$ cat src/rtl/uart_pkg.sv
// Shared types and register map for the register-mapped UART transmitter.
// Optional parity support is compiled in with UART_TX_PARITY_EN.
package uart_pkg;

  typedef enum logic [2:0] {
    IDLE,
    START_BIT,
    DATA,
    PARITY,
    STOP
  } uart_tx_state_t;

  localparam logic [4:0] ADDR_CPB  = 5'd0;
  localparam logic [4:0] ADDR_STOP = 5'd4;
  localparam logic [4:0] ADDR_PAR  = 5'd8;
  localparam logic [4:0] ADDR_TDR  = 5'd12;
  localparam logic [4:0] ADDR_CFG  = 5'd16;

  localparam int CFG_START = 0;
  localparam int CFG_BUSY  = 1;
  localparam int CFG_DONE  = 2;

endpackage

$ cat src/rtl/uart_tx_regs_baud.sv
// Bit-period counter: counts 0..cpb while running, ticks on the last cycle.
// Cleared on frame launch so every frame starts on a full bit period.
module uart_baud_tick #(
  parameter int CPB_WIDTH = 16
) (
  input  logic                 clk_100MHz,
  input  logic                 reset,
  input  logic                 clear,
  input  logic                 run,
  input  logic [CPB_WIDTH-1:0] cpb,
  output logic                 tick
);

  logic [CPB_WIDTH-1:0] cnt;

  always_ff @(posedge clk_100MHz) begin
    if (reset || clear || !run) begin
      cnt <= '0;
    end else if (cnt == cpb) begin
      cnt <= '0;
    end else begin
      cnt <= cnt + CPB_WIDTH'(1);
    end
  end

  assign tick = run && (cnt == cpb);

endmodule

$ cat src/rtl/uart_tx_regs.sv
// Register-mapped UART transmitter, one byte per CFG.START launch.
// Define UART_TX_PARITY_EN to add the PAR register and parity bit.
module uart_tx_regs
  import uart_pkg::*;
#(
  parameter int                   CPB_WIDTH = 16,
  parameter logic [CPB_WIDTH-1:0] CPB_RESET = 16'd867,
  parameter int                   DATA_BITS = 8
) (
  input  logic        clk_100MHz,
  input  logic        reset,
  input  logic        write_i,
  input  logic [3:0]  wstrb_i,
  input  logic [4:0]  addr_i,
  input  logic [31:0] wdata_i,
  output logic [31:0] rdata_o,
  input  logic        rx_i,
  output logic        tx
);

  localparam logic [2:0] LAST_IDX = 3'(DATA_BITS - 1);

  logic [CPB_WIDTH-1:0] cpb_q;
  logic [1:0]           stop_q;
  logic [7:0]           tdr_q;
  logic                 start_q;
  logic                 done_q;

  uart_tx_state_t       state_q, state_n;
  logic [2:0]           idx_q, idx_n;
  logic                 stop2_q, stop2_n;
  logic                 frame_end;

  logic [CPB_WIDTH-1:0] sh_cpb;
  logic [DATA_BITS-1:0] sh_data;
  logic                 sh_two_stop;
  logic                 par_en;
  logic                 par_bit;

  logic busy, wr_cfg, launch, tick;
  logic unused_bits;

  assign busy   = (state_q != IDLE);
  assign wr_cfg = write_i && (addr_i == ADDR_CFG);
  assign launch = wr_cfg && wstrb_i[0] && wdata_i[0] && !busy;

  assign unused_bits = ^{rx_i, wdata_i, wstrb_i};

`ifdef UART_TX_PARITY_EN
  logic [1:0] par_q;
  logic [1:0] sh_par;

  always_ff @(posedge clk_100MHz) begin
    if (reset) begin
      par_q  <= 2'd0;
      sh_par <= 2'd0;
    end else begin
      if (write_i && addr_i == ADDR_PAR && wstrb_i[0]) begin
        par_q <= wdata_i[1:0];
      end
      if (launch) begin
        sh_par <= par_q;
      end
    end
  end

  assign par_en  = sh_par[0];
  assign par_bit = (^sh_data) ^ sh_par[1];
`else
  assign par_en  = 1'b0;
  assign par_bit = 1'b1;
`endif

  always_ff @(posedge clk_100MHz) begin
    if (reset) begin
      cpb_q   <= CPB_RESET;
      stop_q  <= 2'd1;
      tdr_q   <= 8'd0;
      start_q <= 1'b0;
      done_q  <= 1'b0;
    end else begin
      if (write_i) begin
        unique case (1'b1)
          addr_i == ADDR_CPB: begin
            for (int i = 0; i < CPB_WIDTH; i++) begin
              if (wstrb_i[i/8]) cpb_q[i] <= wdata_i[i];
            end
          end
          addr_i == ADDR_STOP: begin
            if (wstrb_i[0]) stop_q <= wdata_i[1:0];
          end
          addr_i == ADDR_TDR: begin
            if (wstrb_i[0]) tdr_q <= wdata_i[7:0];
          end
          addr_i == ADDR_CFG: begin
            if (wstrb_i[0]) start_q <= wdata_i[CFG_START];
          end
          default: ;
        endcase
      end
      // a frame finishing wins over a same-cycle CFG write clearing DONE
      if (frame_end) begin
        done_q <= 1'b1;
      end else if (wr_cfg) begin
        done_q <= 1'b0;
      end
    end
  end

  always_ff @(posedge clk_100MHz) begin
    if (reset) begin
      state_q     <= IDLE;
      idx_q       <= 3'd0;
      stop2_q     <= 1'b0;
      sh_cpb      <= CPB_RESET;
      sh_data     <= '0;
      sh_two_stop <= 1'b0;
    end else begin
      state_q <= state_n;
      idx_q   <= idx_n;
      stop2_q <= stop2_n;
      if (launch) begin
        sh_cpb      <= cpb_q;
        sh_data     <= tdr_q[DATA_BITS-1:0];
        sh_two_stop <= stop_q[1];
      end
    end
  end

  uart_baud_tick #(
    .CPB_WIDTH (CPB_WIDTH)
  ) u_baud (
    .clk_100MHz (clk_100MHz),
    .reset      (reset),
    .clear      (launch),
    .run        (busy),
    .cpb        (sh_cpb),
    .tick       (tick)
  );

  always_comb begin
    state_n   = state_q;
    idx_n     = idx_q;
    stop2_n   = stop2_q;
    frame_end = 1'b0;
    unique case (state_q)
      IDLE: begin
        if (launch) state_n = START_BIT;
      end
      START_BIT: begin
        if (tick) begin
          state_n = DATA;
          idx_n   = 3'd0;
        end
      end
      DATA: begin
        if (tick) begin
          if (idx_q == LAST_IDX) begin
            state_n = par_en ? PARITY : STOP;
            stop2_n = 1'b0;
          end else begin
            idx_n = idx_q + 3'd1;
          end
        end
      end
      PARITY: begin
        if (tick) begin
          state_n = STOP;
          stop2_n = 1'b0;
        end
      end
      STOP: begin
        if (tick) begin
          if (sh_two_stop && !stop2_q) begin
            stop2_n = 1'b1;
          end else begin
            state_n   = IDLE;
            frame_end = 1'b1;
          end
        end
      end
      default: state_n = IDLE;
    endcase
  end

  always_comb begin
    tx = 1'b1;
    unique case (state_q)
      START_BIT: tx = 1'b0;
      DATA:      tx = sh_data[idx_q];
      PARITY:    tx = par_bit;
      default:   tx = 1'b1;
    endcase
  end

  always_comb begin
    rdata_o = 32'd0;
    unique case (1'b1)
      addr_i == ADDR_CPB:  rdata_o = 32'(cpb_q);
      addr_i == ADDR_STOP: rdata_o = {30'd0, stop_q};
`ifdef UART_TX_PARITY_EN
      addr_i == ADDR_PAR:  rdata_o = {30'd0, par_q};
`endif
      addr_i == ADDR_TDR:  rdata_o = {24'd0, tdr_q};
      addr_i == ADDR_CFG:  rdata_o = {29'd0, done_q, busy, start_q};
      default: rdata_o = 32'd0;
    endcase
  end

endmodule
$ cat config.mk
export PLATFORM = asap7
export DESIGN_NAME = uart_tx_regs
export DESIGN_NICKNAME = d
export VERILOG_FILES = /design/src/rtl/uart_pkg.sv /design/src/rtl/uart_tx_regs_baud.sv /design/src/rtl/uart_tx_regs.sv
export SDC_FILE = /design/constraint.sdc
export NUM_CORES = 1
export LEC_CHECK = 0
export BUFFER_PORTS_ARGS = -buffer_cell BUFx3_ASAP7_75t_R
export CAP_MARGIN = 40
export CORE_ASPECT_RATIO = 0.5
export CORE_MARGIN = 1
export CORE_UTILIZATION = 50
export CORNER = TC
export DETAILED_ROUTE_END_ITERATION = 12
export PLACE_DENSITY = 0.8
export SYNTH_ARGS = -nofsm -noshare
export SYNTH_HDL_FRONTEND = slang
export SYNTH_SLANG_ARGS = --single-unit
$ cat constraint.sdc
# times in ps, capacitances in fF
create_clock -name clk_100MHz -period 400 [get_ports clk_100MHz]
set_clock_uncertainty 15 [all_clocks]
set_input_delay 0 -clock clk_100MHz [delete_from_list [all_inputs] [get_ports clk_100MHz]]
set_output_delay 0 -clock clk_100MHz [all_outputs]
set_load 0.5 [all_outputs]
[After elaboration in Yosys (flattened, before gate mapping)]
Index checks and enable logic that the tools add are counted.
Storage, ports and cells
  register bits: 76
  logic and storage cells: 86
Cells by class
  $add $sub $neg: 2
  magnitude comparators: 1
  eq/ne operators: 18
  muxes and demuxes: 27
  reduce and logical (&&, ||, !) cells: 25
Operators with widths (number)
  16-bit case mux with 4 select lines: 1
  3-bit two-way mux: 10
  16-bit by 1-bit adder with 16-bit output, second input constant: 1
  16-bit == test: 1
  2-bit != test, second input constant: 8
  3-bit case mux with 5 select lines: 1
  3-bit AND reduction: 5
  1-bit two-way mux: 11
  7-bit AND reduction: 1
  3-bit by 2-bit == test with 1-bit output, second input constant: 2
  3-bit == test, second input constant: 2
  1-bit logical AND: 6
  3-bit case mux with 2 select lines: 1
  6-bit AND reduction: 1
  3-bit nonzero test: 2
  5-bit by 3-bit == test with 1-bit output, second input constant: 1
  5-bit by 4-bit == test with 1-bit output, second input constant: 1
  5-bit == test, second input constant: 1
  5-bit zero test: 1
  3-bit by 4-bit < comparator with 1-bit output, second input constant: 1
  4-bit AND reduction: 1
  2-bit nonzero test: 2
  3-bit by 1-bit adder with 3-bit output, second input constant: 1
  1-bit binary-select mux with 3-bit select: 1
  other kinds (8): 10

[Depth between registers and ports, before layout]
Gate-level depths: netlist (run 1).
  word-level depth: 8
  depth in mapped cells: 8
  gate-level depth less buffers: 5

[By module]
A second synthesis (run 1) with hierarchy kept.
Second synthesis, totals
  cell total of the unflattened synthesis: 430
  area, all modules: 55.477 µm²
Modules (own cells, without submodules)
  uart_tx_regs: instances 1, cells an instance 345, area each 43.011 µm², sequential area each 17.496 µm²
  uart_baud_tick: instances 1, cells an instance 85, area each 12.466 µm², sequential area each 4.666 µm²

[Worst setup path before layout (run 1)]
Ideal clock, no wire load.
  path type: reg-to-reg
  from: reg u_baud.cnt[0]
  to: reg u_baud.cnt[14]
  library setup time: 14.3 ps
  data arrival time: 289.7 ps
  setup slack: 81.0 ps
  stages on the path, launching flop included: 6
  path buffers: 0
  period minus slack after synthesis: 319.0 ps
  cell sequence: DFFHQNx1 > OR5x1 > OR4x1 > OR4x1 > XOR2x2 > AND2x4
Between the ends
  word-level cells in the longest chain between the ends: 2
Ends and longest elaborated chain
  start: declaration: RTL line uart_tx_regs_baud.sv:14  | logic [CPB_WIDTH-1:0] cnt;
  start signal: assignment: RTL line uart_tx_regs_baud.sv:22  | cnt <= cnt + CPB_WIDTH'(1);
  branches (longest 2 deep; another with 16-bit by 1-bit adder with 16-bit output)
Several ways; the timed one is not identified.
A chain may end at the register's enable or synchronous reset.

[Worst setup path in the final report (run 1)]
  from: reg u_baud.cnt[8]
  to: reg idx_q[1]
Between the ends
  word-level cells in the longest chain between the ends: 4
Ends and longest elaborated chain
  16-bit == test (*): RTL line uart_tx_regs_baud.sv:26  | assign tick = run && (cnt == cpb);
  1-bit logical AND (*): RTL line uart_tx_regs_baud.sv:26
  2-bit != test (no source line)
  4-bit AND reduction (no source line) (*)
  end signal: assignment: RTL line uart_tx_regs.sv:120  | idx_q <= idx_n;
  end: declaration: RTL line uart_tx_regs.sv:30  | logic [2:0] idx_q, idx_n;
Mark *: on every way between the ends. The rest lies on a longest branch, timed or not.

==> qor.csv, run 1 <==
metric,value,unit
pre-CTS setup slack,59.5,ps
Worst Path Max Fanout,8,
Iter 0 DRT Violations,154,
internal reg-to-reg setup slack,57,ps
endpoints failing setup,0,
drc violations,0,
synth unique cells,34,
Initial Utilization,51.8,%
setup_tns,0,ps
GR Util M2,19.5,%
crit path DAT,385,ps
Placement Cell Area,59.5,um2
final core utilization,60.8,%
most frequent cells in the layout,"DFFHQNx1, NAND2x1, BUFx2",
GR Util All Layers,8.34,%
CP most frequent cell,OR4x1,
first-pass GRT wire length,1760,um
I/O pin count,78,
Root Buffer,BUFx4,
post_cts resized,0,
worst r2r src,u_baud.cnt[8],
via/cell ratio,7.00,
DR vias,4151,
unrepaired setup endpoints after global routing,false,
hold_sp,addr_i[0],
Min-Delay Endpoint,stop_q[0],
post-route worst setup slack,57.4,ps
Final Hold Fails,0,
"Design Area, Final",66.3,um2
max-slew violation count,0,
fin crit share,85.6,%
"Cell Area, Synth",56.5,um2
nets,579,
CTS Buf Count,9,
MaxCap Viol Count,0,
pin count of the biggest net entering global routing,35,
Die H,9.52,um
GR Layer Usage M4,2.96,%
Critical Path Slowest Stage Cell,OR5x1,
Final HPWL DP,718,um
vias in the first global route,3933,
pwr/cell area,6440,nW/um2
clock buffer depth,2,
Antenna Nets Post-Route,0,
HP Class,input port to flop,
Rows,27,
CTS HTree Levels,3,
Port-buffer cells,42,
#FFs+latches synth,76,
Area Overhead vs Synth,17.4,%
CP peak stage delay,72,ps
"commonest non-fill, non-tap cell in the layout",DFFHQNx1,
Rel. slew slack,51.3,%
Core ar.,109,um2
hold depth,5,
RR Endpoint,idx_q[1],
diodes inserted,0,
post-CTS setup buffers,0,
Worst setup SP type,flop,
routability cong.,0.562,
drt pass-1 iters,4,
Critical Path RT,442,ps
CTS tree,built,
minimum clock period,343,ps
outcome,"complete, no violations",
worst path cell trace,XOR2x2 > OR4x1 > OR5x1 > BUFx3 > OR4x1 > AO32x1,
hold-fix buffers at CTS,70,
wire per inst,1.77,um
die footprint,162,um2
Avg Inst Size Synth,0.130,um2
WHS,0.949,ps
Pleak,0.0663,uW
sequential area share after synthesis,39.2,%
die width,17.0,um
Worst setup EP type,flop,
synth warn,1,
clock slew at reported path FFs,25,ps
Max Freq,2920,MHz
Slew @ Worst Pin,156,ps
total gr overflow,0,
VDD IR max,2.06,mV
r2r worst-path depth,6,
WL final,1050,um
GR peak layer,M2,
share of layout cells above drive strength 1,43.6,%
latest clock arrival within the worst-skew pair,63,ps
clock sinks,76,
Cells after Synth,434,
M3 Use GR,15.9,%
Setup CP Type,flop to flop,
## state kept, by name, summed over array words and instances, names as in the netlist
name,cells
done_q,1
tdr_q,8
idx_q,3
sh_cpb,16
start_q,1
state_q,3
cpb_q,16
sh_two_stop,1
stop_q,2
u_baud.cnt,16
stop2_q,1
sh_data,8
## cells in the mapped netlist (all sizes together)
library cell  instances  share of area, %
OA31                  1              0.39
OA222                 3              0.93
OR2                  12               1.9
AND5                  3              0.62
AO221                 1              0.26
INV                  37               2.9
OA33                  1              0.26
OAI21                 7               1.4
TIELO                 1             0.077
AO32                  2              0.41
AND4                  1              0.18
NAND3                 1              0.28
NOR3                  3              0.85
BUF                  44               6.1
OR4                  11               2.0
AOI21                 2              0.41
OAI22                 5               1.3
AND2                 10               2.0
AO21                 17               2.6
XOR2                 19               5.4
OA211                43               8.9
NOR2                 14               2.2
OA21                  5              0.90
AOI221                1              0.36
AND3                 16               2.7
OR5                   8               1.7
OR3                  18               2.8
DFFHQN               76                39
NAND2                72                11
## final cells by class
| cell class | count | area [um2] |
|---|---|---|
| tap | 54 | 1.57 |
| sequential | 76 | 22.2 |
| fill | 540 | 42.7 |
| tie | 16 | 0.700 |
| clock buffer | 14 | 1.59 |
| timing repair buffer | 118 | 9.30 |
| clock inverter | 2 | 0.175 |
| multi-input combinational | 276 | 29.2 |
| inverter | 37 | 1.62 |
## critical path, delay by kind of cell (launching register included)
kind / cells / cell delay, ps
buffers and inverters: 1 / 37
flip-flops: 1 / 72
AO/OA/AOI/OAI: 1 / 32
XOR/XNOR: 1 / 35
AND/OR/NAND/NOR: 3 / 145
## power by group
group          internal (uW)  switching, uW
combinational           24.3           22.4
clock                   73.2           76.5
sequential               227           3.42
total                    325            102
## metrics by stage
step           std cells  total power [uW]
2_1_floorplan        449               270
3_3_place_gp         507               277
3_5_place_dp         507               277
4_1_cts              593               427
5_1_grt              593               436
6_report             593               427
## per-layer routing
layer,vias to the layer above,routed length (um)
M1,1659,-
M2,2219,422
M3,227,494
M4,46,99
M5,0,34
M6,0,0
M7,-,0
## cell families after synthesis
family,count (synthesis),synth area share (%)
simple gates,169,28.2
xor+xnor,19,5.39
compound gates,88,18.2
flops,76,39.2
other cells,1,0.0774
buf+inv,81,8.98
## how the worst max path moves through the flow
stage | depth (start not counted) | startpoint | slack [ps] | to
after floorplan | 5 | u_baud.cnt[0] | 81 | u_baud.cnt[14]
after global placement | 6 | u_baud.cnt[8] | 61 | idx_q[0]
after detailed placement | 6 | u_baud.cnt[8] | 59 | idx_q[0]
after CTS | 6 | u_baud.cnt[8] | 60 | idx_q[1]
after global routing | 5 | u_baud.cnt[7] | 51 | u_baud.cnt[1]
final | 6 | u_baud.cnt[8] | 57 | idx_q[1]
No activity file was read; power rests on OpenSTA's default activity.
==> run 2: changes to the inputs <==
Clock period 400 ps to 348 ps, I/O delays scaled along.
==> run 2 against run 1 <==
  * Hold slack improved by 4.8 ps
  * Combinational power increased by 25%
  * Count of clock-buffer cells in the layout decreased by 2
  * Via count increased by 3.0%
  * Critical endpoint is now tx
==> qor.csv, run 2 (synthesis gave the netlist of run 1 again) <==
metric,value,unit
Die H,9.52,um
Worst setup EP type,output pin,
worst r2r src,u_baud.cnt[5],
die width,17.0,um
Initial Utilization,51.8,%
clock sinks,76,
total power,563,uW
post-route worst setup slack,27.3,ps
Root Buffer,BUFx4,
Port-buffer cells,42,
Final HPWL DP,725,um
WL final,1140,um
VDD IR max,2.66,mV
minimum clock period,321,ps
Multi-input gate area,29.2,um2
CTS HTree Levels,3,
share of layout cells above drive strength 1,46.0,%
drc violations,0,
total gr overflow,0,
pin count of the biggest net entering global routing,47,
RR Endpoint,done_q,
setup_tns,0,ps
FF+latch area,22.2,um2
most frequent cells in the layout,"BUFx2, DFFHQNx1, NAND2x1",
outcome,"complete, no violations",
Max Freq,3120,MHz
latest clock arrival within the worst-skew pair,67,ps
crit path DAT,306,ps
internal reg-to-reg setup slack,29,ps
nets,603,
DRT M2 WL,456,um
hold_sp,wstrb_i[0],
pwr/cell area,8150,nW/um2
Rel. slew slack,55.4,%
GR Util All Layers,8.90,%
Iter 0 DRT Violations,155,
Critical Path RT,333,ps
Area Overhead vs Synth,22.2,%
routability cong.,0.564,
Core ar.,109,um2
fin crit share,92.1,%
Rows,27,
Min-Delay Endpoint,cpb_q[0],
I/O pin count,78,
post_cts resized,0,
post-CTS setup buffers,0,
Final Hold Fails,0,
clock buffer depth,2,
wire per inst,1.85,um
die footprint,162,um2
Setup CP Type,flop to output pin,
vias in the first global route,3856,
clock slew at reported path FFs,29,ps
Worst Path Max Fanout,6,
Worst setup SP type,flop,
biggest regs,"cpb_q x16, sh_cpb x16, u_baud.cnt x16",
HP Class,input port to flop,
first-pass GRT wire length,1810,um
MaxCap Viol Count,0,
endpoints failing setup,0,
CTS Buf Count,9,
via/cell ratio,6.93,
Filler cells,504,
unrepaired setup endpoints after global routing,false,
M3 Wirelength,539,um
DR vias,4277,
r2r worst-path depth,6,
Antenna Nets Post-Route,0,
CTS tree,built,
hold-fix buffers at CTS,81,
final core utilization,63.3,%
max-slew violation count,0,
diodes inserted,0,
Pleak,0.0709,uW
"commonest non-fill, non-tap cell in the layout",BUFx2,
pre-CTS setup slack,30.1,ps
drt pass-1 iters,4,
Slew @ Worst Pin,143,ps
hold depth,5,
DR WL M4,107,um
## run 2: routing by layer
layer,track usage (%),vias up
M1,-,1707
M2,20.3,2282
M3,17.2,244
M4,3.38,42
M5,2.38,2
M6,0,0
M7,0,-
## run 2: final cells by class
class | count | share of cell area, %
Timing Repair Buffer | 142 | 16.2
Inverter | 37 | 2.34
Sequential cell | 76 | 32.1
Multi-Input combinational cell | 276 | 42.3
Tie cell | 16 | 1.01
Clock buffer | 12 | 3.23
Tap cell | 54 | 2.28
Clock inverter | 4 | 0.528
## run 2: how the worst max path moves through the flow
stage / depth (start not counted) / end / start / slack (ps)
6_report: 7 / tx / idx_q[0] / 27
2_1_floorplan: 5 / u_baud.cnt[14] / u_baud.cnt[0] / 29
3_5_place_dp: 6 / done_q / u_baud.cnt[5] / 30
5_1_grt: 7 / tx / idx_q[0] / 17
3_3_place_gp: 6 / done_q / u_baud.cnt[5] / 32
4_1_cts: 7 / tx / idx_q[0] / 28
## run 2: critical path: stages, from the launching register on
cell	delay (ps)
DFFHQNx1	62
BUFx3	28
INVx1	19
OA211x2	42
OR3x1	29
OA21x2	18
OA21x2	24
BUFx3	17
## run 2: power breakdown
| part | total [uW] | internal [uW] | switching, uW |
|---|---|---|---|
| registers | 264 | 261 | 2.89 |
| clock network | 241 | 138 | 102 |
| logic | 58.6 | 30.5 | 28.0 |
## run 2: through the flow
step           std cells  area (um2)  hold WS, ps
2_1_floorplan        449        57.2         1.43
3_3_place_gp         517        60.3         19.3
3_5_place_dp         517        60.3         19.6
4_1_cts              614        68.8       0.0288
5_1_grt              617        69.1         5.46
6_report             617        69.1         5.76
==> run 3: changes to the inputs <==
Settings changed: ABC_AREA from default to 1, PLACE_DENSITY 0.8 to 0.79.
==> run 3 against run 2 <==
  * Setup slack better by 10 ps
  * Fmax increased by 3.2%
  * Combinational power decreased by 33%
==> qor.csv, run 3 <==
metric,value,unit
Worst Path Max Fanout,15,
Setup CP Type,flop to flop,
Main synth FF type,DFFHQNx1,
Iter 0 DRT Violations,94,
"Cell Area, Synth",62.2,um2
sequential area share after synthesis,35.6,%
#FFs+latches synth,76,
worst path cell trace,XOR2x2 > NOR2x2 > NAND2x2 > NOR2x2 > NAND2x2 > AND3x4 > INVx1 > AOI21x1,
unrepaired setup endpoints after global routing,false,
share of the synthesized area in the top cell type,35.6,%
CTS HTree Levels,3,
latest clock arrival within the worst-skew pair,64,ps
Worst setup EP type,flop,
Initial Utilization,52.3,%
VDD IR max,3.07,mV
post-CTS setup buffers,0,
first-pass GRT wire length,1910,um
fin crit share,89.3,%
Rows,28,
vias in the first global route,4252,
Compound-Gate Fraction of Synth Area,24.5,%
drc violations,0,
most frequent cells in the layout,"BUFx2, DFFHQNx1, INVx1",
Die H,9.89,um
routability cong.,0.557,
internal reg-to-reg setup slack,37,ps
Pleak,0.0757,uW
clock slew at reported path FFs,25,ps
main area contributors after synthesis,"DFFHQNx1, AOI21x1, OA21x2",
outcome,"complete, no violations",
main combinational cell family by area after synthesis,compound AO/OA/AOI/OAI gates,
Rel. slew slack,56.0,%
Final HPWL DP,786,um
"commonest non-fill, non-tap cell in the layout",BUFx2,
GR Util All Layers,8.33,%
biggest regs,"cpb_q x16, sh_cpb x16, u_baud.cnt x16",
synth warn,1,
Slew @ Worst Pin,141,ps
Min-Delay Endpoint,cpb_q[7],
r2r worst-path depth,8,
I/O pin count,78,
Critical Path Slowest Stage Cell,DFFHQNx1,
Simple-Gate Fraction of Synth Area,22.9,%
Avg Inst Size Synth,0.128,um2
die footprint,176,um2
pwr/cell area,6620,nW/um2
HP Class,input port to flop,
Worst setup SP type,flop,
Core ar.,119,um2
Adder-Cell Fraction of Synth Area,0,%
WHS,3.28,ps
Inst Count DP,576,
Port-buffer cells,42,
top-count cell post-synth,DFFHQNx1,
drt pass-1 iters,4,
max-slew violation count,0,
Filler cells,573,
crit path DAT,347,ps
DR vias,4485,
clock sinks,76,
minimum clock period,311,ps
Antenna Nets Post-Route,0,
MaxCap Viol Count,0,
fin cells,675,
XOR/XNOR Fraction of Synth Area,7.60,%
endpoints failing setup,0,
diodes inserted,0,
die width,17.8,um
RR Endpoint,u_baud.cnt[15],
Max Freq,3220,MHz
Cells after Synth,485,
Area Overhead vs Synth,19.9,%
pin count of the biggest net entering global routing,36,
setup_tns,0,ps
Post-synth top cells,"DFFHQNx1, INVx1, NAND2x1",
wire per inst,1.70,um
final core utilization,62.8,%
Critical Path RT,384,ps
clock buffer depth,2,
CTS Buf Count,9,
share of layout cells above drive strength 1,43.1,%
synth unique cells,37,
Final Hold Fails,0,
total gr overflow,0,
via/cell ratio,6.64,
nets,659,
worst r2r src,u_baud.cnt[0],
Synth area leader,DFFHQNx1,
CP peak stage delay,75,ps
CTS tree,built,
Async SR Flop Fraction,0,%
WL final,1150,um
hold depth,5,
Root Buffer,BUFx4,
hold_sp,wdata_i[7],
run 3: kinds of logic after synthesis:
family                    count (synthesis)
xor gates and xnor gates                 29
and+or+nand+nor                         137
DFF                                      76
other                                     1
AOI/OAI and AO/OA                       139
buffers and inverters                   103
run 3: worst max path at each step:
stage,startpoint,end
final,u_baud.cnt[0],u_baud.cnt[15]
after global routing,u_baud.cnt[0],u_baud.cnt[15]
after CTS,u_baud.cnt[0],u_baud.cnt[15]
after detailed placement,u_baud.cnt[0],u_baud.cnt[15]
after global placement,u_baud.cnt[0],u_baud.cnt[15]
after floorplan,u_baud.cnt[0],u_baud.cnt[9]
run 3: power breakdown:
group | switching [uW] | internal [uW] | total, uW
registers | 1.11 | 258 | 259
logic | 17.4 | 21.5 | 39.0
clock network | 96.0 | 99.1 | 195
total | 114 | 379 | 493
run 3: cell type report:
type / instances / area [um2] / area share [%]
Multi-Input combinational cell: 305 / 34.2 / 45.8
Tie cell: 16 / 0.700 / 0.939
Sequential cell: 76 / 22.2 / 29.7
Clock inverter: 3 / 0.277 / 0.372
Inverter: 71 / 3.16 / 4.24
Tap cell: 56 / 1.63 / 2.19
Clock buffer: 13 / 1.74 / 2.33
Timing Repair Buffer: 135 / 10.7 / 14.4
run 3: worst max-delay path, delay by kind of cell, from the launching register on:
family | cells | cell delay, ps
flops | 1 | 75
buf+inv | 1 | 24
xor+xnor | 1 | 48
compound gates | 1 | 16
simple gates | 5 | 113
run 3: metal layers:
metal / track usage (%) / wire (um) / vias up
M7: 0 / 0 / -
M6: 0 / 0 / 0
M5: 2.99 / 47 / 0
M4: 2.41 / 93 / 48
M3: 17.2 / 576 / 234
M2: 17.8 / 432 / 2412
M1: - / - / 1791
run 3: repair_timing:
item                                   in CTS  in global routing
hold buffers                               83                  0
gates resized for setup                     0                  0
endpoints found under the hold margin      40                  0
setup endpoints to repair                   0                  0
run 3: through the flow:
stage | worst slack (ps) | cell area, um2 | power (uW)
after floorplan | 54.9 | 62.8 | 289
after global placement | 40.5 | 66.5 | 296
after detailed placement | 37.5 | 66.5 | 296
after CTS | 38.8 | 74.6 | 493
after global routing | 25.1 | 74.6 | 505
final | 37.3 | 74.6 | 493
